Note: the PDK is modified. The flow below ran on IHP SG13G2 with a modified .lib file, in which the cells' delays, pin capacitances and power were randomly rescaled. The results are therefore not those of the original IHP SG13G2. The other PDK files (.lef, .gds, wire RC) are unchanged.

$ cat config.mk
export PLATFORM = ihp-sg13g2
export DESIGN_NAME = ps2_decoder
export DESIGN_NICKNAME = d
export VERILOG_FILES = /design/src/rtl/ps2_decoder_pkg.sv /design/src/rtl/ps2_rx_frame.sv /design/src/rtl/ps2_decoder.sv
export SDC_FILE = /design/constraint.sdc
export NUM_CORES = 1
export LEC_CHECK = 0
export BUFFER_PORTS_ARGS = -buffer_cell sg13g2_buf_2
export CORE_AREA = 20 20 195 198
export DETAILED_ROUTE_END_ITERATION = 7
export DIE_AREA = 0 0 215 218
export LIB_FILES = /design/modified/sg13g2_stdcell_typ_1p20V_25C.lib
export PLACE_DENSITY = 0.64
export SYNTH_ARGS = -nofsm -noshare
export SYNTH_HDL_FRONTEND = slang
export SYNTH_SLANG_ARGS = --single-unit
$ cat constraint.sdc
create_clock -name clk -period 3.2 [get_ports clk]
set_clock_uncertainty 0.05 [all_clocks]
set_input_delay 0 -clock clk [delete_from_list [all_inputs] [get_ports clk]]
set_output_delay 0 -clock clk [all_outputs]
set_load 0.1 [all_outputs]
$ cat src/rtl/ps2_decoder_pkg.sv
// Shared constants, state encodings and frame check for the PS/2 keyboard receiver.
package ps2_decoder_pkg;

  localparam int FRAME_BITS = 11;
  localparam int UART_BITS  = 10;

  typedef enum logic [1:0] {IDLE, DATA, PARITY, STOP} rx_state_t;
  typedef enum logic [1:0] {U_IDLE, U_START, U_DATA, U_STOP} uart_state_t;

  localparam int UO_VALID = 0;
  localparam int UO_INT   = 1;
  localparam int UO_RDY   = 2;
  localparam int UO_FULL  = 3;
  localparam int UO_TX    = 4;

  // Good frame: start low, stop high, odd ones count over data plus parity.
  function automatic logic frame_ok(input logic start, input logic [7:0] data,
                                    input logic par, input logic stop);
    return !start && stop && (^{data, par});
  endfunction

endpackage

$ cat src/rtl/ps2_rx_frame.sv
// PS/2 frame receiver: synchronises the PS/2 lines, samples on clock falls,
// checks framing/parity and emits one-cycle good/bad strobes with the byte.
module ps2_rx_frame
  import ps2_decoder_pkg::*;
#(
  parameter int TIMEOUT_CYCLES = 20000
) (
  input  logic       clk,
  input  logic       rst,
  input  logic       i_ps2_clk,
  input  logic       i_ps2_data,
  output logic [7:0] o_data,
  output logic       o_good,
  output logic       o_bad,
  output logic [1:0] o_state
);

  localparam int TO_W = $clog2(TIMEOUT_CYCLES);

  // valid/ready is not used here: o_good/o_bad are single-cycle strobes the
  // consumer must act on immediately; o_data is stable while either is high.
  logic            r_clk_meta, r_clk_sync, r_clk_prev;
  logic            r_data_meta, r_data_sync;
  rx_state_t       r_state, w_next;
  logic [3:0]      r_bit_cnt;
  logic [7:0]      r_shift;
  logic            r_start, r_parity;
  logic [TO_W-1:0] r_to_cnt;
  logic            w_fall, w_timeout, w_done, w_ok;

  // Lines idle high, so the synchronisers reset high to avoid a false edge.
  always_ff @(posedge clk or posedge rst) begin
    if (rst) begin
      r_clk_meta  <= 1'b1;
      r_clk_sync  <= 1'b1;
      r_clk_prev  <= 1'b1;
      r_data_meta <= 1'b1;
      r_data_sync <= 1'b1;
    end else begin
      r_clk_meta  <= i_ps2_clk;
      r_clk_sync  <= r_clk_meta;
      r_clk_prev  <= r_clk_sync;
      r_data_meta <= i_ps2_data;
      r_data_sync <= r_data_meta;
    end
  end

  assign w_fall    = r_clk_prev & ~r_clk_sync;
  assign w_timeout = (r_state != IDLE) && !w_fall &&
                     (r_to_cnt == TO_W'(TIMEOUT_CYCLES - 1));

  always_ff @(posedge clk or posedge rst) begin
    if (rst) r_state <= IDLE;
    else     r_state <= w_next;
  end

  always_comb begin
    w_next = r_state;
    case (r_state)
      IDLE:    if (w_fall) w_next = DATA;
      DATA:    if (w_timeout) w_next = IDLE;
               else if (w_fall && r_bit_cnt == 4'(FRAME_BITS - 3)) w_next = PARITY;
      PARITY:  if (w_timeout) w_next = IDLE;
               else if (w_fall) w_next = STOP;
      STOP:    if (w_timeout || w_fall) w_next = IDLE;
      default: w_next = IDLE;
    endcase
  end

  always_ff @(posedge clk or posedge rst) begin
    if (rst) begin
      r_bit_cnt <= '0;
      r_shift   <= '0;
      r_start   <= 1'b0;
      r_parity  <= 1'b0;
      r_to_cnt  <= '0;
    end else begin
      if (r_state == IDLE || w_fall || w_timeout) r_to_cnt <= '0;
      else                                         r_to_cnt <= r_to_cnt + 1'b1;
      if (w_fall) begin
        case (r_state)
          IDLE: begin
            r_start   <= r_data_sync;
            r_bit_cnt <= 4'd1;
          end
          DATA: begin
            r_shift   <= {r_data_sync, r_shift[7:1]};
            r_bit_cnt <= r_bit_cnt + 4'd1;
          end
          PARITY: begin
            r_parity  <= r_data_sync;
            r_bit_cnt <= r_bit_cnt + 4'd1;
          end
          default: ;
        endcase
      end
    end
  end

  // The stop bit is judged straight off the synchroniser on its own fall.
  always_comb begin
    w_done  = (r_state == STOP) && w_fall;
    w_ok    = frame_ok(r_start, r_shift, r_parity, r_data_sync);
    o_good  = w_done && w_ok;
    o_bad   = w_done && !w_ok;
    o_data  = r_shift;
    o_state = r_state;
  end

endmodule

$ cat src/rtl/ps2_decoder.sv
// PS/2 keyboard decoder in Tiny Tapeout pin form: scancode FIFO read by the
// host via chip select, arrival interrupt and an 8N1 UART echo of good bytes.
module ps2_decoder
  import ps2_decoder_pkg::*;
#(
  parameter int CLK_HZ         = 10_000_000,
  parameter int BAUD           = 115200,
  parameter int FIFO_DEPTH     = 8,
  parameter int TIMEOUT_CYCLES = 20000
) (
  input  logic       clk,
  input  logic       rst,
  input  logic       ena,
  input  logic [7:0] ui_in,
  input  logic [7:0] uio_in,
  output logic [7:0] uo_out,
  output logic [7:0] uio_out,
  output logic [7:0] uio_oe
);

  localparam int CLKS_PER_BIT = CLK_HZ / BAUD;
  localparam int PTR_W        = $clog2(FIFO_DEPTH);
  localparam int CNT_W        = PTR_W + 1;
  localparam int BAUD_W       = $clog2(CLKS_PER_BIT);

  logic [7:0]       w_rx_data;
  logic             w_good, w_bad;
  logic [1:0]       w_rx_state;
  logic             w_unused;

  logic             r_clr_meta, r_clr_sync, r_cs_meta, r_cs_sync, r_cs_prev;
  logic             w_cs_fall;

  logic [7:0]       r_mem [FIFO_DEPTH];
  logic [PTR_W-1:0] r_wr_ptr, r_rd_ptr;
  logic [CNT_W-1:0] r_count;
  logic             w_empty, w_full, w_push, w_pop;
  logic             r_valid, r_int;

  uart_state_t      r_u_state, w_u_next;
  logic [BAUD_W-1:0] r_baud;
  logic [3:0]       r_u_bits;
  logic [7:0]       r_tx_shift;
  logic             w_bit_end, w_load, w_tx;

  assign w_unused = ^{ena, uio_in, ui_in[7:4], w_rx_state};

  ps2_rx_frame #(.TIMEOUT_CYCLES(TIMEOUT_CYCLES)) u_rx (
    .clk        (clk),
    .rst        (rst),
    .i_ps2_clk  (ui_in[0]),
    .i_ps2_data (ui_in[1]),
    .o_data     (w_rx_data),
    .o_good     (w_good),
    .o_bad      (w_bad),
    .o_state    (w_rx_state)
  );

  always_ff @(posedge clk or posedge rst) begin
    if (rst) begin
      r_clr_meta <= 1'b0;
      r_clr_sync <= 1'b0;
      r_cs_meta  <= 1'b0;
      r_cs_sync  <= 1'b0;
      r_cs_prev  <= 1'b0;
    end else begin
      r_clr_meta <= ui_in[2];
      r_clr_sync <= r_clr_meta;
      r_cs_meta  <= ui_in[3];
      r_cs_sync  <= r_cs_meta;
      r_cs_prev  <= r_cs_sync;
    end
  end

  // The host read ends on cs falling; that is when the head is consumed.
  assign w_cs_fall = r_cs_prev & ~r_cs_sync;
  assign w_empty   = (r_count == '0);
  assign w_full    = (r_count == CNT_W'(FIFO_DEPTH));
  assign w_push    = w_good & ~w_full;
  assign w_pop     = w_cs_fall & ~w_empty;

  always_ff @(posedge clk or posedge rst) begin
    if (rst) begin
      r_wr_ptr <= '0;
      r_rd_ptr <= '0;
      r_count  <= '0;
      r_valid  <= 1'b0;
      r_int    <= 1'b0;
    end else begin
      if (w_push) r_wr_ptr <= r_wr_ptr + PTR_W'(1);
      if (w_pop)  r_rd_ptr <= r_rd_ptr + PTR_W'(1);
      case ({w_push, w_pop})
        2'b10:   r_count <= r_count + CNT_W'(1);
        2'b01:   r_count <= r_count - CNT_W'(1);
        default: r_count <= r_count;
      endcase
      if (w_good)     r_valid <= 1'b1;
      else if (w_bad) r_valid <= 1'b0;
      if (w_push)          r_int <= 1'b1;
      else if (r_clr_sync) r_int <= 1'b0;
    end
  end

  always_ff @(posedge clk) begin
    if (w_push) r_mem[r_wr_ptr] <= w_rx_data;
  end

  // UART echo: a good byte is only taken when the transmitter is idle.
  assign w_bit_end = (r_baud == BAUD_W'(CLKS_PER_BIT - 1));
  assign w_load    = w_good && (r_u_state == U_IDLE);

  always_ff @(posedge clk or posedge rst) begin
    if (rst) r_u_state <= U_IDLE;
    else     r_u_state <= w_u_next;
  end

  always_comb begin
    w_u_next = r_u_state;
    case (r_u_state)
      U_IDLE:  if (w_load) w_u_next = U_START;
      U_START: if (w_bit_end) w_u_next = U_DATA;
      U_DATA:  if (w_bit_end && r_u_bits == 4'(UART_BITS - 2)) w_u_next = U_STOP;
      U_STOP:  if (w_bit_end) w_u_next = U_IDLE;
      default: w_u_next = U_IDLE;
    endcase
  end

  always_ff @(posedge clk or posedge rst) begin
    if (rst) begin
      r_baud     <= '0;
      r_u_bits   <= '0;
      r_tx_shift <= '0;
    end else if (w_load) begin
      r_baud     <= '0;
      r_u_bits   <= '0;
      r_tx_shift <= w_rx_data;
    end else if (r_u_state != U_IDLE) begin
      if (w_bit_end) begin
        r_baud   <= '0;
        r_u_bits <= r_u_bits + 4'd1;
        if (r_u_state == U_DATA) r_tx_shift <= {1'b0, r_tx_shift[7:1]};
      end else begin
        r_baud <= r_baud + BAUD_W'(1);
      end
    end
  end

  always_comb begin
    case (r_u_state)
      U_START: w_tx = 1'b0;
      U_DATA:  w_tx = r_tx_shift[0];
      default: w_tx = 1'b1;
    endcase
  end

  always_comb begin
    uo_out           = 8'h00;
    uo_out[UO_VALID] = r_valid;
    uo_out[UO_INT]   = r_int;
    uo_out[UO_RDY]   = ~w_empty;
    uo_out[UO_FULL]  = w_full;
    uo_out[UO_TX]    = w_tx;
    uio_out          = w_empty ? 8'h00 : r_mem[r_rd_ptr];
    uio_oe           = r_cs_sync ? 8'hFF : 8'h00;
  end

endmodule

$ cat ihp-sg13g2_excerpts/config.mk
# Some lines of ihp-sg13g2/config.mk
# The design's config.mk overrides what is set with ?=.
export DONT_USE_CELLS += \
sg13g2_lgcp_1 \
sg13g2_sighold \
sg13g2_slgcp_1 \
sg13g2_dfrbp_2
export IO_PLACER_V ?= Metal2
export IO_PLACER_H ?= Metal3
export CORE_MARGIN ?= 17.5
export PLACE_DENSITY ?= 0.65
export MIN_ROUTING_LAYER    ?= Metal2
export MAX_ROUTING_LAYER    ?= Metal5
$ cat ihp-sg13g2_excerpts/tech.lef
# Some lines of ihp-sg13g2/lef/sg13g2_tech.lef
LAYER Metal1
  TYPE ROUTING ;
  DIRECTION HORIZONTAL ;
  PITCH 0.42 ;
  WIDTH 0.16 ;
END Metal1
LAYER Metal2
  TYPE ROUTING ;
  DIRECTION VERTICAL ;
  PITCH 0.48 ;
  WIDTH 0.20 ;
END Metal2
LAYER Metal3
  TYPE ROUTING ;
  DIRECTION HORIZONTAL ;
  PITCH 0.42 ;
  WIDTH 0.20 ;
END Metal3
LAYER Metal4
  TYPE ROUTING ;
  DIRECTION VERTICAL ;
  PITCH 0.48 ;
  WIDTH 0.20 ;
END Metal4
LAYER Metal5
  TYPE ROUTING ;
  DIRECTION HORIZONTAL ;
  PITCH 0.42 ;
  WIDTH 0.20 ;
END Metal5
# Some lines of ihp-sg13g2/lef/sg13g2_stdcell.lef
SITE CoreSite
  CLASS CORE ;
  SIZE 0.48 BY 3.78 ;
END CoreSite
$ cat ihp-sg13g2_excerpts/setRC.tcl
# Some lines of ihp-sg13g2/setRC.tcl
# Resistance in kohm and capacitance in pF, per um of wire. Final timing uses extracted values instead.
set_layer_rc -layer Metal2 -resistance 2.53519E-03 -capacitance 1.69121E-04
set_layer_rc -layer Metal3 -resistance 1.54329E-03 -capacitance 1.82832E-04
set_layer_rc -layer Metal4 -resistance 6.31424E-04 -capacitance 1.66454E-04
set_layer_rc -layer Metal5 -resistance 6.84051E-04 -capacitance 8.57431E-05
set_wire_rc -signal -resistance 2.07259E-03 -capacitance 1.73072E-04
set_wire_rc -clock -resistance 2.48603E-03 -capacitance 1.44812E-04
$ cat ihp-sg13g2_excerpts/modified/cells.lib
/* modified .lib: these are not the original PDK's values */
/* Excerpt of the modified library that the flow read. It holds, for a selection of cell families,
   the type with the most instances after synthesis (run 1). Some cells of the worst setup path
   after synthesis (run 1) are included. Delay tables are given for some arcs of that path, cut to
   the rows and columns near its slews and loads. Of an arc's conditions, only those that set its
   delay on the path are kept. The other tables are samples, cut to their first index points. Other
   cells, attributes and tables are omitted. */
/* /design/modified/sg13g2_stdcell_typ_1p20V_25C.lib (modified) */
library (sg13g2_stdcell_typ_1p20V_25C) {
  delay_model : table_lookup;
  capacitive_load_unit (1,pf);
  leakage_power_unit : "1pW";
  time_unit : "1ns";
  voltage_unit : "1V";
  nom_voltage : 1.2;
  power_lut_template (POWER_7x7ds1) {
    variable_1 : input_transition_time;
    variable_2 : total_output_net_capacitance;
  }
  lu_table_template (TIMING_DELAY_7x7ds1) {
    variable_1 : input_net_transition;
    variable_2 : total_output_net_capacitance;
  }
  power_lut_template (passive_POWER_7x1ds1) {
    variable_1 : input_transition_time;
  }
  cell (sg13g2_a21oi_1) {
    area : 9.072;
    cell_leakage_power : 147.675;
    pin (Y) {
      direction : "output";
      function : "!((A1*A2)+B1)";
      timing () {
        related_pin : "A1";
        timing_sense : negative_unate;
        timing_type : combinational;
        cell_rise (TIMING_DELAY_7x7ds1) {
          index_1 ("0.0186, 0.0966");
          index_2 ("0.039, 0.0648, 0.108, 0.18");
          values ( \
            "0.290235, 0.451057, 0.719654, 1.16761", \
            "0.325749, 0.486835, 0.756063, 1.20387" \
          );
        }
      }
    }
    pin (A1) {
      direction : "input";
      capacitance : 0.00340573;
    }
    pin (A2) {
      direction : "input";
      capacitance : 0.00344592;
    }
    pin (B1) {
      direction : "input";
      capacitance : 0.00325247;
    }
  }
  cell (sg13g2_and2_1) {
    area : 9.072;
    cell_leakage_power : 127.977;
    pin (X) {
      direction : "output";
      function : "(A*B)";
      timing () {
        related_pin : "A";
        timing_sense : positive_unate;
        timing_type : combinational;
        cell_rise (TIMING_DELAY_7x7ds1) {
          index_1 ("0.0186, 0.0966");
          index_2 ("0.001, 0.0234");
          values ( \
            "0.0669605, 0.136433", \
            "0.0994721, 0.169927" \
          );
        }
      }
    }
    pin (A) {
      direction : "input";
      capacitance : 0.00249171;
    }
    pin (B) {
      direction : "input";
      capacitance : 0.0024854;
    }
  }
  cell (sg13g2_buf_1) {
    area : 7.2576;
    cell_leakage_power : 150.031;
    pin (X) {
      direction : "output";
      function : "A";
      timing () {
        related_pin : "A";
        timing_sense : positive_unate;
        timing_type : combinational;
        cell_rise (TIMING_DELAY_7x7ds1) {
          index_1 ("0.0186, 0.0966, 0.174, 0.3294, 0.6408");
          index_2 ("0.039, 0.0648, 0.108, 0.18");
          values ( \
            "0.158891, 0.230819, 0.350969, 0.551218", \
            "0.192875, 0.26469, 0.385024, 0.585176", \
            "0.214343, 0.286279, 0.406452, 0.606907", \
            "0.246186, 0.317797, 0.437829, 0.63809", \
            "0.292117, 0.363637, 0.483223, 0.683356" \
          );
        }
      }
      internal_power () {
        related_pin : "A";
        rise_power (POWER_7x7ds1) {
          index_1 ("0.0186, 0.0966");
          index_2 ("0.001, 0.0234, 0.039");
          values ( \
            "0.00554299, 0.00594069, 0.00593047", \
            "0.00527976, 0.00560574, 0.00568023" \
          );
        }
      }
    }
    pin (A) {
      direction : "input";
      capacitance : 0.0024671;
    }
  }
  cell (sg13g2_dfrbpq_1) {
    area : 48.9888;
    cell_leakage_power : 490.095;
    pin (Q) {
      direction : "output";
      function : "IQ";
      timing () {
        related_pin : "CLK";
        timing_sense : non_unate;
        timing_type : rising_edge;
        cell_rise (TIMING_DELAY_7x7ds1) {
          index_1 ("0.0186, 0.0966, 0.174");
          index_2 ("0.001, 0.0234, 0.039");
          values ( \
            "0.207895, 0.294669, 0.35228", \
            "0.257864, 0.345404, 0.403168", \
            "0.292004, 0.379383, 0.437132" \
          );
        }
      }
    }
    pin (CLK) {
      direction : "input";
      capacitance : 0.00285277;
      internal_power () {
        rise_power (passive_POWER_7x1ds1) {
          index_1 ("0.0186, 0.0966, 0.174");
          values ( \
            "0.00938978, 0.00906142, 0.00908386" \
          );
        }
      }
    }
    pin (D) {
      direction : "input";
      capacitance : 0.00146221;
    }
    pin (RESET_B) {
      direction : "input";
      capacitance : 0.00523926;
    }
    ff (IQ,IQN) {
      clear : "RESET_B'";
      clocked_on : "CLK";
      next_state : "D";
    }
  }
  cell (sg13g2_inv_1) {
    area : 5.4432;
    cell_leakage_power : 52.2927;
    pin (Y) {
      direction : "output";
      function : "!(A)";
      timing () {
        related_pin : "A";
        timing_sense : negative_unate;
        timing_type : combinational;
        cell_rise (TIMING_DELAY_7x7ds1) {
          index_1 ("0.0186, 0.0966");
          index_2 ("0.001, 0.0234, 0.039");
          values ( \
            "0.0191252, 0.0789541, 0.119167", \
            "0.0370451, 0.118462, 0.160278" \
          );
        }
      }
    }
    pin (A) {
      direction : "input";
      capacitance : 0.0026954;
    }
  }
  cell (sg13g2_mux2_1) {
    area : 18.144;
    cell_leakage_power : 280.826;
    pin (X) {
      direction : "output";
      function : "(!S*A0)+(S*A1)";
      internal_power () {
        related_pin : "S";
        rise_power (POWER_7x7ds1) {
          index_1 ("0.0186, 0.0966");
          index_2 ("0.001, 0.0234, 0.039");
          values ( \
            "0.0084414, 0.00879535, 0.00882093", \
            "0.00835645, 0.00869246, 0.00874677" \
          );
        }
      }
    }
    pin (A0) {
      direction : "input";
      capacitance : 0.00258591;
    }
    pin (A1) {
      direction : "input";
      capacitance : 0.00268269;
    }
    pin (S) {
      direction : "input";
      capacitance : 0.00469679;
    }
  }
  cell (sg13g2_mux4_1) {
    area : 38.1024;
    pin (X) {
      direction : "output";
      function : "(A0*(!S0*!S1))+(A1*(S0*!S1))+(A2*(!S0*S1))+(A3*(S0*S1))";
      timing () {
        related_pin : "S0";
        timing_sense : positive_unate;
        timing_type : combinational;
        when : "(!A2 * A3 * S1)";
        cell_rise (TIMING_DELAY_7x7ds1) {
          index_1 ("0.0966, 0.174, 0.3294");
          index_2 ("0.001, 0.0234");
          values ( \
            "0.241101, 0.364107", \
            "0.285097, 0.410528", \
            "0.351003, 0.482465" \
          );
        }
      }
    }
    pin (A0) {
      direction : "input";
      capacitance : 0.00258763;
    }
    pin (A1) {
      direction : "input";
      capacitance : 0.00256656;
    }
    pin (A2) {
      direction : "input";
      capacitance : 0.00258638;
    }
    pin (A3) {
      direction : "input";
      capacitance : 0.00264381;
    }
    pin (S0) {
      direction : "input";
      capacitance : 0.00767137;
    }
    pin (S1) {
      direction : "input";
      capacitance : 0.00466679;
    }
  }
  cell (sg13g2_nand2_1) {
    area : 7.2576;
    cell_leakage_power : 95.8698;
    pin (Y) {
      direction : "output";
      function : "!(A*B)";
      timing () {
        related_pin : "B";
        timing_sense : negative_unate;
        timing_type : combinational;
        cell_fall (TIMING_DELAY_7x7ds1) {
          index_1 ("0.0186, 0.0966");
          index_2 ("0.001, 0.0234");
          values ( \
            "0.052942, 0.193544", \
            "0.0901385, 0.249241" \
          );
        }
      }
    }
    pin (A) {
      direction : "input";
      capacitance : 0.00369399;
    }
    pin (B) {
      direction : "input";
      capacitance : 0.00381199;
    }
  }
  cell (sg13g2_nor2_1) {
    area : 7.2576;
    cell_leakage_power : 87.8989;
    pin (Y) {
      direction : "output";
      function : "!(A+B)";
      timing () {
        related_pin : "A";
        timing_sense : negative_unate;
        timing_type : combinational;
        cell_rise (TIMING_DELAY_7x7ds1) {
          index_1 ("0.0186, 0.0966, 0.174");
          index_2 ("0.001, 0.0234, 0.039");
          values ( \
            "0.0545323, 0.224792, 0.341505", \
            "0.0852938, 0.265252, 0.382357", \
            "0.102008, 0.300555, 0.419154" \
          );
        }
      }
    }
    pin (A) {
      direction : "input";
      capacitance : 0.0035576;
    }
    pin (B) {
      direction : "input";
      capacitance : 0.0034153;
    }
  }
  cell (sg13g2_o21ai_1) {
    area : 9.072;
    cell_leakage_power : 89.9144;
    pin (Y) {
      direction : "output";
      function : "!((A1+A2)*B1)";
      timing () {
        related_pin : "A1";
        timing_sense : negative_unate;
        timing_type : combinational;
        cell_rise (TIMING_DELAY_7x7ds1) {
          index_1 ("0.0186, 0.0966, 0.174");
          index_2 ("0.001, 0.0234");
          values ( \
            "0.0995938, 0.333204", \
            "0.142069, 0.381488", \
            "0.169687, 0.42281" \
          );
        }
      }
    }
    pin (A1) {
      direction : "input";
      capacitance : 0.00407958;
    }
    pin (A2) {
      direction : "input";
      capacitance : 0.00404213;
    }
    pin (B1) {
      direction : "input";
      capacitance : 0.00388365;
    }
  }
  cell (sg13g2_or2_1) {
    area : 9.072;
    cell_leakage_power : 141.321;
    pin (X) {
      direction : "output";
      function : "(A+B)";
      timing () {
        related_pin : "A";
        timing_sense : positive_unate;
        timing_type : combinational;
        cell_rise (TIMING_DELAY_7x7ds1) {
          index_1 ("0.0186, 0.0966, 0.174");
          index_2 ("0.001, 0.0234, 0.039");
          values ( \
            "0.054112, 0.117447, 0.159143", \
            "0.0897892, 0.153627, 0.195373", \
            "0.112797, 0.177469, 0.219177" \
          );
        }
      }
    }
    pin (A) {
      direction : "input";
      capacitance : 0.00234531;
    }
    pin (B) {
      direction : "input";
      capacitance : 0.00218226;
    }
  }
  cell (sg13g2_tiehi) {
    area : 7.2576;
    cell_leakage_power : 36.001;
    pin (L_HI) {
      direction : "output";
      function : "1";
    }
  }
  cell (sg13g2_xnor2_1) {
    area : 14.5152;
    cell_leakage_power : 171.395;
    pin (Y) {
      direction : "output";
      function : "!(A^B)";
      timing () {
        related_pin : "A";
        timing_sense : non_unate;
        timing_type : combinational;
        cell_rise (TIMING_DELAY_7x7ds1) {
          index_1 ("0.0186, 0.0966, 0.174");
          index_2 ("0.001, 0.0234, 0.039");
          values ( \
            "0.0603797, 0.206921, 0.306745", \
            "0.090951, 0.242627, 0.342856", \
            "0.109942, 0.273467, 0.374562" \
          );
        }
      }
    }
    pin (A) {
      direction : "input";
      capacitance : 0.00736454;
    }
    pin (B) {
      direction : "input";
      capacitance : 0.00666569;
    }
  }
}
Results with the modified .lib:
**Word-level counts from Yosys, hierarchy flattened**

Memories as Yosys holds them, arrays and structs flattened.
Index checks and enable logic that the tools add are counted.

- Register bits: 74
- Bits in latches: 0
- RAM bits: 64
- ROM bits: 0
- Output and inout bits: 24
- Logic and storage cells: 135
- Memories: 1

Memories:

| name | words | bits a word | read ports | clocked after Yosys merged registers in | write ports | line | RTL |
|---|---|---|---|---|---|---|---|
| r_mem | 8 | 8 | 1 | 0 | 1 | ps2_decoder.sv:34 | `logic [7:0] r_mem [FIFO_DEPTH];` |

- $add $sub $neg: 8
- Multipliers: 0
- Div/mod/pow operators: 0
- Order comparisons: 0
- Eq/ne operators: 21
- Shifts and indexed selects: 0
- Multiplexer cells: 34
- Bitwise gates (word level): 8
- Reduce and logical (&&, ||, !) cells: 38

Operator list:

| operator | number |
|---|---|
| 8-bit 2-to-1 mux | 6 |
| 7-bit 2-to-1 mux | 3 |
| 2-bit 2-to-1 mux | 10 |
| 2-bit nonzero test | 9 |
| 2-bit case mux with 4 select lines | 2 |
| 4-bit case mux with 2 select lines | 2 |
| 15-bit by 1-bit adder with 15-bit output (second input constant) | 1 |
| 15-bit == test (second input constant) | 1 |
| 15-bit 2-to-1 mux | 1 |
| 4-bit by 1-bit adder with 4-bit output (second input constant) | 3 |
| 4-bit == test (second input constant) | 3 |
| 4-bit 2-to-1 mux | 3 |
| 2-bit == test (second input constant) | 5 |
| 1-bit logical AND | 10 |
| 2-bit AND reduction | 5 |
| 9-bit parity | 1 |
| 2-bit != test (second input constant) | 4 |
| 4-bit AND reduction | 2 |
| 7-bit by 1-bit adder with 7-bit output (second input constant) | 1 |
| 7-bit == test (second input constant) | 1 |
| 3-bit by 1-bit adder with 3-bit output (second input constant) | 2 |
| 2-bit by 1-bit == test with 1-bit output (second input constant) | 3 |
| 1-bit 2-to-1 mux | 6 |
| 3-bit by 1-bit != test with 1-bit output (second input constant) | 2 |
| 11 further kinds | 23 |

**Depth between registers and ports, before layout**

Gate-level depths: netlist (run 1).

- Depth in word-level cells: 8
- Depth in mapped cells: 11
- Mapped depth without buffers: 7

**Hierarchy**

A second synthesis (run 1) with hierarchy kept.

- Cell total of the unflattened synthesis: 591
- Area, all modules: 12,206.9 µm²

Modules (own cells, without submodules):

| module | times used | cells each | area each (µm²) | sequential area each (µm²) |
|---|---|---|---|---|
| ps2_decoder | 1 | 431 | 9,162.4 | 4,996.9 |
| ps2_rx_frame | 1 | 160 | 3,044.5 | 1,763.6 |

**Least setup slack after synthesis (run 1)**

No wires, ideal clock.

- Path type: flip-flop to output port
- Start point: register r_rd_ptr[0]
- End point: output port uio_out[0]
- Data arrival time: 2.019 ns
- Required time: 3.150 ns
- Path slack: 1.131 ns
- Cell stages (with the launch flop): 6
- Path buffers: 2
- Cell sequence: dfrbpq_1 -> buf_1 -> buf_1 -> mux4_1 -> nand2_1 -> a21oi_1

- Cells in the longest elaborated chain, start to end: 2

Ends and longest elaborated chain:

| item | line | RTL |
|---|---|---|
| from (decl) | ps2_decoder.sv:35 | `logic [PTR_W-1:0] r_wr_ptr, r_rd_ptr;` |
| from (signal assigned) | ps2_decoder.sv:91 | `if (w_pop) r_rd_ptr <= r_rd_ptr + PTR_W'(1);` |
| memory read 8 x 8 bit | n/a |  |
| 8-bit 2-to-1 mux | ps2_decoder.sv:163 | `uio_out = w_empty ? 8'h00 : r_mem[r_rd_ptr];` |
| to (decl) | ps2_decoder.sv:17 | `output logic [7:0] uio_out,` |

Every way passes these cells.

**Worst setup path in the final report (run 1)**

- Start point: register u_rx.r_data_sync
- End point: memory r_mem[3][4]

- Cells in the longest elaborated chain, start to end: 6

Ends and longest elaborated chain:

| item | line | RTL |
|---|---|---|
| from (decl) | ps2_rx_frame.sv:23 | `logic r_data_meta, r_data_sync;` |
| from (signal assigned) | ps2_rx_frame.sv:44 | `r_data_sync <= r_data_meta;` |
| 1-bit logical AND (2 in a row) | ps2_decoder_pkg.sv:19 | `return !start && stop && (^{data, par});` |
| 1-bit logical AND | ps2_rx_frame.sv:104 | `o_good = w_done && w_ok;` |
| 1-bit AND | ps2_decoder.sv:79 | `assign w_push = w_good & ~w_full;` |
| 1-bit 2-to-1 mux | ps2_decoder.sv:105 | `if (w_push) r_mem[r_wr_ptr] <= w_rx_data;` |
| 1-bit 2-to-1 mux (not written as such) | ps2_decoder.sv:105 |  |
| to (decl) | ps2_decoder.sv:34 |  |

Every way passes these cells.

**Use of the excerpt's cells after synthesis (run 1)**

Cells by type:

| cell | number | total area (µm²) |
|---|---|---|
| dfrbpq_1 | 138 | 6,760.5 |
| mux2_1 | 89 | 1,614.8 |
| buf_1 | 46 | 333.8 |
| nor2_1 | 33 | 239.5 |
| a21oi_1 | 27 | 244.9 |
| nand2_1 | 27 | 196.0 |
| xnor2_1 | 22 | 319.3 |
| inv_1 | 22 | 119.8 |
| mux4_1 | 16 | 609.6 |
| and2_1 | 9 | 81.6 |
| o21ai_1 | 9 | 81.6 |
| or2_1 | 5 | 45.4 |
| tiehi | 1 | 7.3 |
| other types (21) | 118 | 1,322.4 |
| total | 562 | 11,976.6 |

**Slew, load and delay along the worst setup path after synthesis (run 1)**

No wires, ideal clock.

- Path type: flip-flop to output port
- Clock arrival at the launching flip-flop: 0.0000 ns

Arc by arc:

| cell | pins | transitions | slew at the input (ns) | fanout | load (pF) | cell delay (ns) |
|---|---|---|---|---|---|---|
| dfrbpq_1 | CLK to Q | rise to rise | 0.0000 | 1 | 0.0025 | 0.2018 |
| buf_1 | A to X | rise to rise | 0.0305 | 10 | 0.0848 | 0.2916 |
| buf_1 | A to X | rise to rise | 0.3514 | 10 | 0.0791 | 0.3607 |
| mux4_1 | S0 to X | rise to rise | 0.3294 | 1 | 0.0040 | 0.3684 |
| nand2_1 | B to Y | rise to fall | 0.0697 | 1 | 0.0034 | 0.0939 |
| a21oi_1 | A1 to Y | fall to rise | 0.0892 | 1 | 0.1000 | 0.7027 |

- Data arrival time: 2.0191 ns
- Required time: 3.1500 ns
- Path slack: 1.1309 ns

Results with the modified .lib:
==> results of run 1 <==
[synth_stat cells, drive strengths merged]
cell type  instances  area (sq um)
tiehi              1          7.26
nor4               4          43.5
nand2b            17           154
and2               9          81.6
dfrbpq           138          6760
nor2b              5          49.0
or3                1          12.7
nand3             22           200
nand4              7          76.2
and4               4          58.1
o21ai              9          81.6
a221oi             2          29.0
nand3b             2          25.4
nand2             27           196
buf               63           559
and3               1          12.7
or4                2          29.0
a21o               7          88.9
mux4              16           610
or2                5          45.4
a22oi              7          75.9
xor2              11           160
nor3               6          54.4
xnor2             22           319
a21oi             27           245
nor2              35           261
mux2              89          1610
inv               22           120
tielo              1          7.26
[state kept, by name, summed over array words and instances (netlist names), 2 cells and up]
register and cells:
r_tx_shift 8, r_count 4, r_wr_ptr 3, u_rx.r_bit_cnt 4
r_u_state 2, u_rx.r_to_cnt 15, r_baud 7, r_mem 64
u_rx.o_data 8, r_u_bits 4, r_rd_ptr 3, u_rx.o_state 2
[through the flow]
step                cells  power, mW  cell area (sq um)  utilization, %  hold slack, ns
finish                694       5.13              14100            46.4          0.0496
floorplan             627       2.85              12400               -        -0.00713
detailed placement    630       3.00              12400            40.9          0.0536
global placement      630       2.98              12400            40.9          0.0537
global route          694       5.32              14100            46.4          0.0243
CTS                   694       5.16              14100            46.4          0.0257
[power by group through the flow]
stage | combinational, mW | clock [mW] | sequential, mW
2_1_floorplan | 0.667 | 0 | 2.19
3_3_place_gp | 0.731 | 0 | 2.25
3_5_place_dp | 0.740 | 0 | 2.26
4_1_cts | 0.750 | 2.17 | 2.24
5_1_grt | 0.804 | 2.26 | 2.26
6_report | 0.743 | 2.15 | 2.24
[how the worst max path moves through the flow]
stage | endpoint | slack (ns) | start | depth (start not counted)
4_1_cts | r_mem[3][4]$_DFFE_PP_ | 0.27 | u_rx.r_clk_sync$_DFF_PP1_ | 6
6_report | r_mem[3][4]$_DFFE_PP_ | 0.31 | u_rx.r_data_sync$_DFF_PP1_ | 6
3_3_place_gp | r_mem[3][3]$_DFFE_PP_ | 0.35 | u_rx.r_clk_sync$_DFF_PP1_ | 6
2_1_floorplan | uio_out[0] | 1.13 | r_rd_ptr[0]$_DFFE_PP0P_ | 5
5_1_grt | r_mem[3][0]$_DFFE_PP_ | 0.008 | u_rx.r_data_sync$_DFF_PP1_ | 6
3_5_place_dp | r_mem[3][4]$_DFFE_PP_ | 0.27 | u_rx.r_clk_sync$_DFF_PP1_ | 6
[cell type report]
cell class | count | area [sq um] | area share (%)
flip-flops and latches | 138 | 6760 | 48.0
tie cells | 67 | 486 | 3.45
inverters | 22 | 120 | 0.850
multi-input cells | 337 | 4520 | 32.1
repair buffers | 71 | 610 | 4.33
clock buffers | 59 | 1590 | 11.3
[cell families after synthesis]
kind of cell / share of synthesized area (%)
flip-flops: 56.4
multiplexers: 18.6
AND/OR/NAND/NOR: 10.8
buffers and inverters: 5.67
XOR/XNOR: 4.00
AO/OA/AOI/OAI: 4.35
other: 0.121
[worst max-delay path, cell delays in order (launching register included)]
cell and delay, ns:
dfrbpq_1 0.26, nor2_1 0.16, nand4_1 0.24, nor3_1 0.18
mux2_1 0.37, nand4_1 1.01, mux2_1 0.45
[layer usage]
metal	part of all wire [%]	vias to the layer above	wire (microns)	global-route usage (%)
Metal1	-	2228	-	-
Metal2	56	1962	10400	13.8
Metal3	42	54	7690	8.48
Metal4	2.0	0	378	0.223
Metal5	0	-	0	0
[layout by cell type, fill, tap and decap left out, drive strengths merged]
| cell | count |
|---|---|
| buf | 125 |
| o21ai | 9 |
| and2 | 9 |
| nor2 | 35 |
| nor3 | 6 |
| mux4 | 16 |
| dlygate4sd3 | 5 |
| or4 | 2 |
| xor2 | 11 |
| dfrbpq | 138 |
| or3 | 1 |
| nand3 | 22 |
| tiehi | 64 |
| inv | 22 |
| tielo | 3 |
| and3 | 1 |
| nand4 | 7 |
| nor2b | 5 |
| nand3b | 2 |
| nand2b | 17 |
| a21oi | 27 |
| nor4 | 4 |
| nand2 | 27 |
| and4 | 4 |
| a22oi | 7 |
| a221oi | 2 |
| xnor2 | 22 |
| mux2 | 89 |
| a21o | 7 |
| or2 | 5 |
==> results.py, run 1 <==
metrics = {
    "grt": {
        "grt_overflow": 0,
        "antenna_found_initial": 0,
        "grtUsageTotal_pct": 5.49,
        "grt_pass1_wl_mm": 30.0,
        "grt_max_degree": 17,
        "grt_pass1_vias": 4621,
    },
    "worst_setup_path": {
        "r2r_setup_slack_ns": 0.31,
        "start_kind": "flop",
        "crit_type": "flop to flop",
        "r2r-end": "r_mem[3][4]$_DFFE_PP_",
        "cp_data_required_time_ns": 3.35,
        "worstSetupEndpointType": "flop",
        "critPathArrivalTime_ns": 3.04,
        "crit_fanout": 8,
        "rr_startpoint": "u_rx.r_data_sync$_DFF_PP1_",
        "r2r_cells": 6,
    },
    "timing": {
        "period_minus_slack_ns": 2.89,
        "setup_ws_ns": 0.308,
        "slew_violations": 0,
        "final_hold_viol_count": 0,
        "timing.final.crit_share_pct": 90.4,
        "slew_headroom_pct": 56.7,
        "max_freq_ghz": 0.346,
        "grt_setup_unrepaired": "no",
        "finalSetupTns_ns": 0,
        "setup-violations-final": 0,
        "drv_fanout": 1,
        "worst_pin_slew_ns": 1.09,
    },
    "detailed_routing": {
        "routedWlPerCell_microns": 26.7,
        "drc": 0,
        "drt-pass1-iter-count": 4,
        "via_per_inst": 6.12,
        "num_vias": 4244,
        "antenna_left": 0,
        "drt-initial-drc-count": 193,
        "wl_mm": 18.5,
    },
    "cts": {
        "cts_resized": 0,
        "numCtsBuffers": 49,
        "cts_setup_buffers": 0,
        "cts_hold_buf": 5,
        "cts_root_buf": "buf_8",
        "clock_latency_ns": 0.38,
        "clkTransAtPathRegs_ns": 0.02,
        "cts_tree": "done",
        "cts.sinks": 138,
        "cts-htree-levels": 5,
        "clk_path_buf_depth": 3,
    },
    "cells_and_area": {
        "fillCellCount": 1678,
        "fin_nets": 705,
        "antenna_cells": 0,
        "area_growth_pct": 17.7,
        "drive_gt1_share_pct": 12.8,
    },
    "min_path": {
        "hp-start": "ui_in[2]",
        "hold_end": "r_clr_meta$_DFF_PP0_",
        "hold_depth": 2,
        "holdCritPathClass": "input port to flop",
    },
    "run_status": {
        "violations": "fanout limit",
        "outcome": "complete, but fails checks",
    },
    "synthesis": {
        "ys_seq_area_share_pct": 56.4,
        "ys.warnings.count": 1,
        "synth_area_sq_um": 12000,
        "synth_cell_types": 34,
        "synth_seq_cells": 138,
        "synthCells": 562,
        "avgSynthCellArea_sq_um": 21.3,
    },
    "floorplan": {
        "num_tap_cells": 0,
        "die_y_microns": 218,
        "die_width_microns": 215,
        "dieArea_sq_um": 46900,
        "ios": 43,
        "rows": 46,
        "initial_core_util_pct": 39.4,
        "core_sq_um": 30400,
    },
    "power": {
        "p_sw_mw": 1.15,
        "p_int_mw": 3.98,
        "seqPwrFrac_pct": 43.7,
        "vdd_drop_max_uv": 3820,
        "switching_share_pct": 22.4,
        "p_leak_nw": 786,
        "powerDensity_nw_per_um2": 364,
        "p_clk_share_pct": 41.9,
        "combPwrFrac_pct": 14.5,
    },
    "placement": {
        "gp_congestion": 0.472,
        "hpwl_mm": 13.1,
        "io_buffers": 26,
        "place_ws_ns": 0.270,
    },
    "flow_run": {
        "maxCapViolCount": 0,
    },
}
Note: power is estimated with default switching activity, not from simulation.
==> inputs of run 2 (changes only) <==
--- a/config.mk
+++ b/config.mk
@@ -7,6 +7,7 @@
 export LEC_CHECK = 0
 export BUFFER_PORTS_ARGS = -buffer_cell sg13g2_buf_2
 export CORE_AREA = 20 20 195 198
+export CTS_CLUSTER_DIAMETER = 80
 export DETAILED_ROUTE_END_ITERATION = 7
 export DIE_AREA = 0 0 215 218
 export LIB_FILES = /design/modified/sg13g2_stdcell_typ_1p20V_25C.lib
==> constraint.sdc (replaced) <==
create_clock -name clk -period 3.2 [get_ports clk]
set_clock_uncertainty 0.05 [all_clocks]
set_input_delay 0 -clock clk [delete_from_list [all_inputs] [get_ports clk]]
set_output_delay 0 -clock clk [all_outputs]
set_load 0.05 [all_outputs]
Results with the modified .lib:
==> results.py, run 2 (synthesized netlist as in run 1, its figures left out) <==
metrics = {
    "run_status": {
        "outcome": "complete, but fails checks",
        "violations": "fanout limit",
    },
    "cts": {
        "numCtsBuffers": 49,
        "clkTransAtPathRegs_ns": 0.03,
        "clock_latency_ns": 0.38,
        "cts_root_buf": "buf_8",
        "clk_path_buf_depth": 3,
        "cts.sinks": 138,
        "cts-htree-levels": 5,
        "cts_tree": "done",
    },
    "timing": {
        "drv_fanout": 1,
        "period_minus_slack_ns": 2.85,
        "max_freq_ghz": 0.351,
        "final_hold_viol_count": 0,
        "finalSetupTns_ns": 0,
        "timing.final.crit_share_pct": 88.9,
        "setup-violations-final": 0,
        "worst_pin_slew_ns": 1.05,
        "grt_setup_unrepaired": "no",
        "slew_violations": 0,
        "fin_hold_ws_ns": 0.0417,
        "slew_headroom_pct": 58.2,
    },
    "floorplan": {
        "die_y_microns": 218,
        "rows": 46,
        "core_sq_um": 30400,
        "ios": 43,
        "num_tap_cells": 0,
        "dieArea_sq_um": 46900,
        "die_width_microns": 215,
        "initial_core_util_pct": 39.4,
    },
    "cells_and_area": {
        "antenna_cells": 0,
        "final_cell_mix": "dfrbpq_1 (138), mux2_1 (89), tiehi (64)",
        "fillCellCount": 1711,
        "final_common_cell": "dfrbpq_1",
        "largest_reg_flops": 64,
        "fin_nets": 705,
        "area_growth_pct": 17.7,
        "layout.area.seq_sq_um": 6760,
        "top_register": "r_mem",
        "drive_gt1_share_pct": 12.8,
        "reg_top3": "r_mem: 64 flops, u_rx.r_to_cnt: 15 flops",
        "multi_input_area_sq_um": 4520,
    },
    "placement": {
        "gp_congestion": 0.472,
        "io_buffers": 26,
        "hpwl_mm": 13.1,
    },
    "grt": {
        "antenna_found_initial": 0,
        "grt_overflow": 0,
        "grt_max_degree": 17,
        "grt_pass1_vias": 4455,
        "grt_pass1_wl_mm": 29.6,
        "grtUsageTotal_pct": 5.46,
    },
    "worst_setup_path": {
        "path_buf_inv": 0,
        "crit_family": "simple AND/OR/NAND/NOR gates",
        "crit_fanout": 8,
        "crit_slowest_cell": "nand4_1",
        "slowest_delay_ns": 0.98,
        "start_kind": "flop",
        "critical_path.cell_chain": "nor2b_2 > nand4_1 > nor3_1 > mux2_1 > nand4_1 > mux2_1",
        "cp_data_required_time_ns": 3.35,
        "crit_type": "flop to flop",
        "worstSetupEndpointType": "flop",
        "critPathArrivalTime_ns": 3.00,
    },
    "detailed_routing": {
        "via_per_inst": 6.18,
        "antenna_left": 0,
        "routedWlPerCell_microns": 26.8,
        "drc": 0,
        "wl_mm": 18.6,
        "num_vias": 4292,
        "drt-pass1-iter-count": 4,
        "drt-initial-drc-count": 243,
    },
    "power": {
        "p_leak_nw": 782,
        "vdd_drop_max_uv": 4590,
        "powerDensity_nw_per_um2": 363,
    },
    "flow_run": {
        "maxCapViolCount": 0,
    },
    "min_path": {
        "holdCritPathClass": "input port to flop",
    },
}
[run 2: cell counts in the layout (fill, tap and decap cells not counted)]
Identical to the previous run, type by type.
[run 2: routing by layer]
| layer | track usage (%) | vias up | routed length, microns |
|---|---|---|---|
| Metal2 | 13.9 | 1997 | 10600 |
| Metal5 | 0 | - | 0 |
| Metal4 | 0.195 | 0 | 425 |
| Metal1 | - | 2235 | - |
| Metal3 | 8.29 | 60 | 7540 |
[run 2: area by class of cell]
type	instances	share of cell area [%]
clock buffers	59	11.3
inverters	22	0.850
multi-input cells	337	32.1
flip-flops and latches	138	48.0
tie cells	67	3.45
repair buffers	71	4.33
[run 2: report_power, final]
group	switching, mW	total, mW	internal [mW]
clock	0.656	2.15	1.50
combinational	0.355	0.715	0.360
sequential	0.115	2.24	2.13
total	1.13	5.11	3.98
[run 2: worst reg2reg max path: stages, from the launching register on]
cell	delay [ns]
dfrbpq_1	0.25
nor2b_2	0.19
nand4_1	0.21
nor3_1	0.18
mux2_1	0.36
nand4_1	0.98
mux2_1	0.45
[run 2: path summary, 6_finish.rpt]
path / startpoint / endpoint / slack, ns / cells past startpoint
min reg2reg: r_cs_meta$_DFF_PP0_ / r_cs_sync$_DFF_PP0_ / 0.21 / 0
max: u_rx.r_clk_sync$_DFF_PP1_ / r_mem[3][4]$_DFFE_PP_ / 0.35 / 6
min in group asynchronous: rst / r_baud[2]$_DFFE_PP0P_ / 0.24 / 3
max reg2reg: u_rx.r_clk_sync$_DFF_PP1_ / r_mem[3][4]$_DFFE_PP_ / 0.35 / 6
max in group asynchronous: rst / u_rx.r_bit_cnt[3]$_DFFE_PP0P_ / 1.83 / 7
min: ui_in[2] / r_clr_meta$_DFF_PP0_ / 0.04 / 2
[run 2: metrics by stage]
| stage | setup WS (ns) | cells | power [mW] | utilization [%] | instance area (sq um) |
|---|---|---|---|---|---|
| floorplan | 1.33 | 627 | 2.83 | - | 12400 |
| global placement | 0.344 | 630 | 2.95 | 40.9 | 12400 |
| detailed placement | 0.302 | 630 | 2.97 | 40.9 | 12400 |
| CTS | 0.320 | 694 | 5.14 | 46.4 | 14100 |
| global route | 0.0752 | 694 | 5.29 | 46.4 | 14100 |
| finish | 0.355 | 694 | 5.11 | 46.4 | 14100 |
[run 2: what timing repair did]
action,4_1_cts,5_1_grt
hold buffers,5,0
endpoints found under the setup margin,0,0
setup buffers,0,0
hold endpoints to repair,5,0
gates resized for setup,0,0
==> inputs of run 3 (changes only) <==
--- a/config.mk
+++ b/config.mk
@@ -8,10 +8,12 @@
 export BUFFER_PORTS_ARGS = -buffer_cell sg13g2_buf_2
 export CORE_AREA = 20 20 195 198
 export CTS_CLUSTER_DIAMETER = 80
+export CTS_CLUSTER_SIZE = 6
 export DETAILED_ROUTE_END_ITERATION = 7
 export DIE_AREA = 0 0 215 218
 export LIB_FILES = /design/modified/sg13g2_stdcell_typ_1p20V_25C.lib
-export PLACE_DENSITY = 0.64
+export MAX_ROUTING_LAYER = Metal4
+export PLACE_DENSITY = 0.66
 export SYNTH_ARGS = -nofsm -noshare
 export SYNTH_HDL_FRONTEND = slang
 export SYNTH_SLANG_ARGS = --single-unit
==> constraint.sdc (replaced) <==
create_clock -name clk -period 2.6 [get_ports clk]
set_clock_uncertainty 0.05 [all_clocks]
set_input_delay 0 -clock clk [delete_from_list [all_inputs] [get_ports clk]]
set_output_delay 0 -clock clk [all_outputs]
set_load 0.05 [all_outputs]
Results with the modified .lib:
==> results.py, run 3 (synthesized netlist as in run 1, its figures left out) <==
metrics = {
    "detailed_routing": {
        "antenna_left": 0,
        "drc": 0,
        "drt-pass1-iter-count": 4,
        "num_vias": 4268,
        "via_per_inst": 6.03,
        "drt-initial-drc-count": 228,
        "routedWlPerCell_microns": 26.4,
        "wl_mm": 18.7,
    },
    "cells_and_area": {
        "final_cell_mix": "dfrbpq_1 (138), mux2_1 (89), tiehi (64)",
        "largest_reg_flops": 64,
        "final_cells": 708,
        "fillCellCount": 1688,
        "multi_input_area_sq_um": 4520,
        "drive_gt1_share_pct": 13.0,
        "area_growth_pct": 18.7,
        "antenna_cells": 0,
        "fin_nets": 719,
        "top_register": "r_mem",
        "final_common_cell": "dfrbpq_1",
        "reg_top3": "r_mem: 64 flops, u_rx.r_to_cnt: 15 flops",
        "layout.area.seq_sq_um": 6760,
    },
    "cts": {
        "clk_path_buf_depth": 3,
        "cts.sinks": 138,
        "clock_latency_ns": 0.38,
        "cts_tree": "done",
        "cts_resized": 0,
        "clkTransAtPathRegs_ns": 0.02,
        "cts_root_buf": "buf_8",
        "numCtsBuffers": 49,
        "cts-htree-levels": 5,
    },
    "floorplan": {
        "ios": 43,
        "initial_core_util_pct": 39.4,
        "num_tap_cells": 0,
        "dieArea_sq_um": 46900,
        "die_width_microns": 215,
        "rows": 46,
        "core_sq_um": 30400,
        "die_y_microns": 218,
    },
    "grt": {
        "grt_pass1_wl_mm": 30.7,
        "antenna_found_initial": 0,
        "grtUsageTotal_pct": 7.69,
        "grt_pass1_vias": 4658,
        "grt_overflow": 0,
        "grt_max_degree": 17,
    },
    "timing": {
        "slew_headroom_pct": 69.2,
        "slew_violations": 0,
        "period_minus_slack_ns": 2.35,
        "grt_setup_unrepaired": "no",
        "final_hold_viol_count": 0,
        "timing.final.crit_share_pct": 90.2,
        "worst_pin_slew_ns": 0.772,
        "drv_fanout": 1,
        "max_freq_ghz": 0.426,
        "finalSetupTns_ns": 0,
        "setup-violations-final": 0,
    },
    "power": {
        "p_int_mw": 4.91,
        "seqPwrFrac_pct": 43.8,
        "switching_share_pct": 22.1,
        "powerDensity_nw_per_um2": 443,
        "p_sw_mw": 1.40,
        "p_leak_nw": 780,
        "vdd_drop_max_uv": 5610,
        "p_clk_share_pct": 42.0,
        "combPwrFrac_pct": 14.3,
    },
    "min_path": {
        "holdCritPathClass": "input port to flop",
    },
    "placement": {
        "io_buffers": 26,
        "post-place-cells": 641,
        "gp_congestion": 0.570,
        "hpwl_mm": 13.3,
    },
    "worst_setup_path": {
        "worstSetupEndpointType": "flop",
        "crit_type": "flop to flop",
        "critPathArrivalTime_ns": 2.51,
        "cp_data_required_time_ns": 2.77,
        "start_kind": "flop",
        "crit_fanout": 8,
        "r2r_setup_slack_ns": 0.25,
    },
    "run_status": {
        "violations": "fanout limit",
        "outcome": "complete, but fails checks",
    },
    "flow_run": {
        "maxCapViolCount": 0,
    },
}
-- run 3: cell count changes in the layout (fill, tap and decap cells not counted), sizes merged --
cell	change
buf	+14
-- run 3: area by class of cell --
type | instances | share of cell area (%)
inverter | 22 | 0.842
multi-input combinational | 337 | 31.8
sequential | 138 | 47.5
tie | 67 | 3.42
timing repair buffer | 85 | 5.18
clock buffer | 59 | 11.2
-- run 3: worst paths after layout --
check                                                from                         end  cells past startpoint
worst max-delay path            u_rx.r_clk_sync$_DFF_PP1_       r_mem[3][5]$_DFFE_PP_                      8
worst min-delay path                             ui_in[1]  u_rx.r_data_meta$_DFF_PP1_                      3
worst max register to register  u_rx.r_clk_sync$_DFF_PP1_       r_mem[3][5]$_DFFE_PP_                      8
worst min register to register  u_rx.r_clk_meta$_DFF_PP1_   u_rx.r_clk_sync$_DFF_PP1_                      0
max in group asynchronous                             rst  u_rx.o_data[6]$_DFFE_PP0P_                      6
min in group asynchronous                             rst  u_rx.r_data_sync$_DFF_PP1_                      3
-- run 3: stage by stage --
step	utilization (%)	power (mW)	hold WS [ns]	setup WS (ns)	cell area [sq um]
2_1_floorplan	-	3.48	-0.00713	0.735	12400
3_3_place_gp	41.2	3.65	0.0543	0.148	12500
3_5_place_dp	41.2	3.68	0.0538	0.0171	12500
4_1_cts	46.7	6.34	0.0162	0.0256	14200
5_1_grt	46.8	6.52	0.0328	0.0483	14200
6_report	46.8	6.30	0.0503	0.254	14200
-- run 3: what timing repair did --
item,4_1_cts,5_1_grt
setup endpoints to repair,0,12
hold endpoints to repair,8,0
hold buffers,5,0
setup buffers,0,3
-- run 3: power groups by stage --
stage | logic [mW] | clock network [mW] | registers, mW
floorplan | 0.789 | 0 | 2.69
detailed placement | 0.899 | 0 | 2.78
global route | 0.972 | 2.78 | 2.77
finish | 0.899 | 2.64 | 2.76
global placement | 0.890 | 0 | 2.76
CTS | 0.911 | 2.67 | 2.76
-- run 3: layer usage --
metal	vias to the layer above	global-route usage, %	wire, microns
Metal3	39	8.51	7660
Metal5	-	-	0
Metal1	2269	-	-
Metal4	0	0.0558	260
Metal2	1960	14.3	10700
-- run 3: worst max-delay path, cell delays in order (launching register included) --
cell	delay (ns)
dfrbpq_1	0.26
nor2b_2	0.20
nand4_1	0.26
nor3_1	0.19
mux2_1	0.24
buf_1	0.20
nand4_1	0.23
buf_1	0.27
mux2_1	0.29
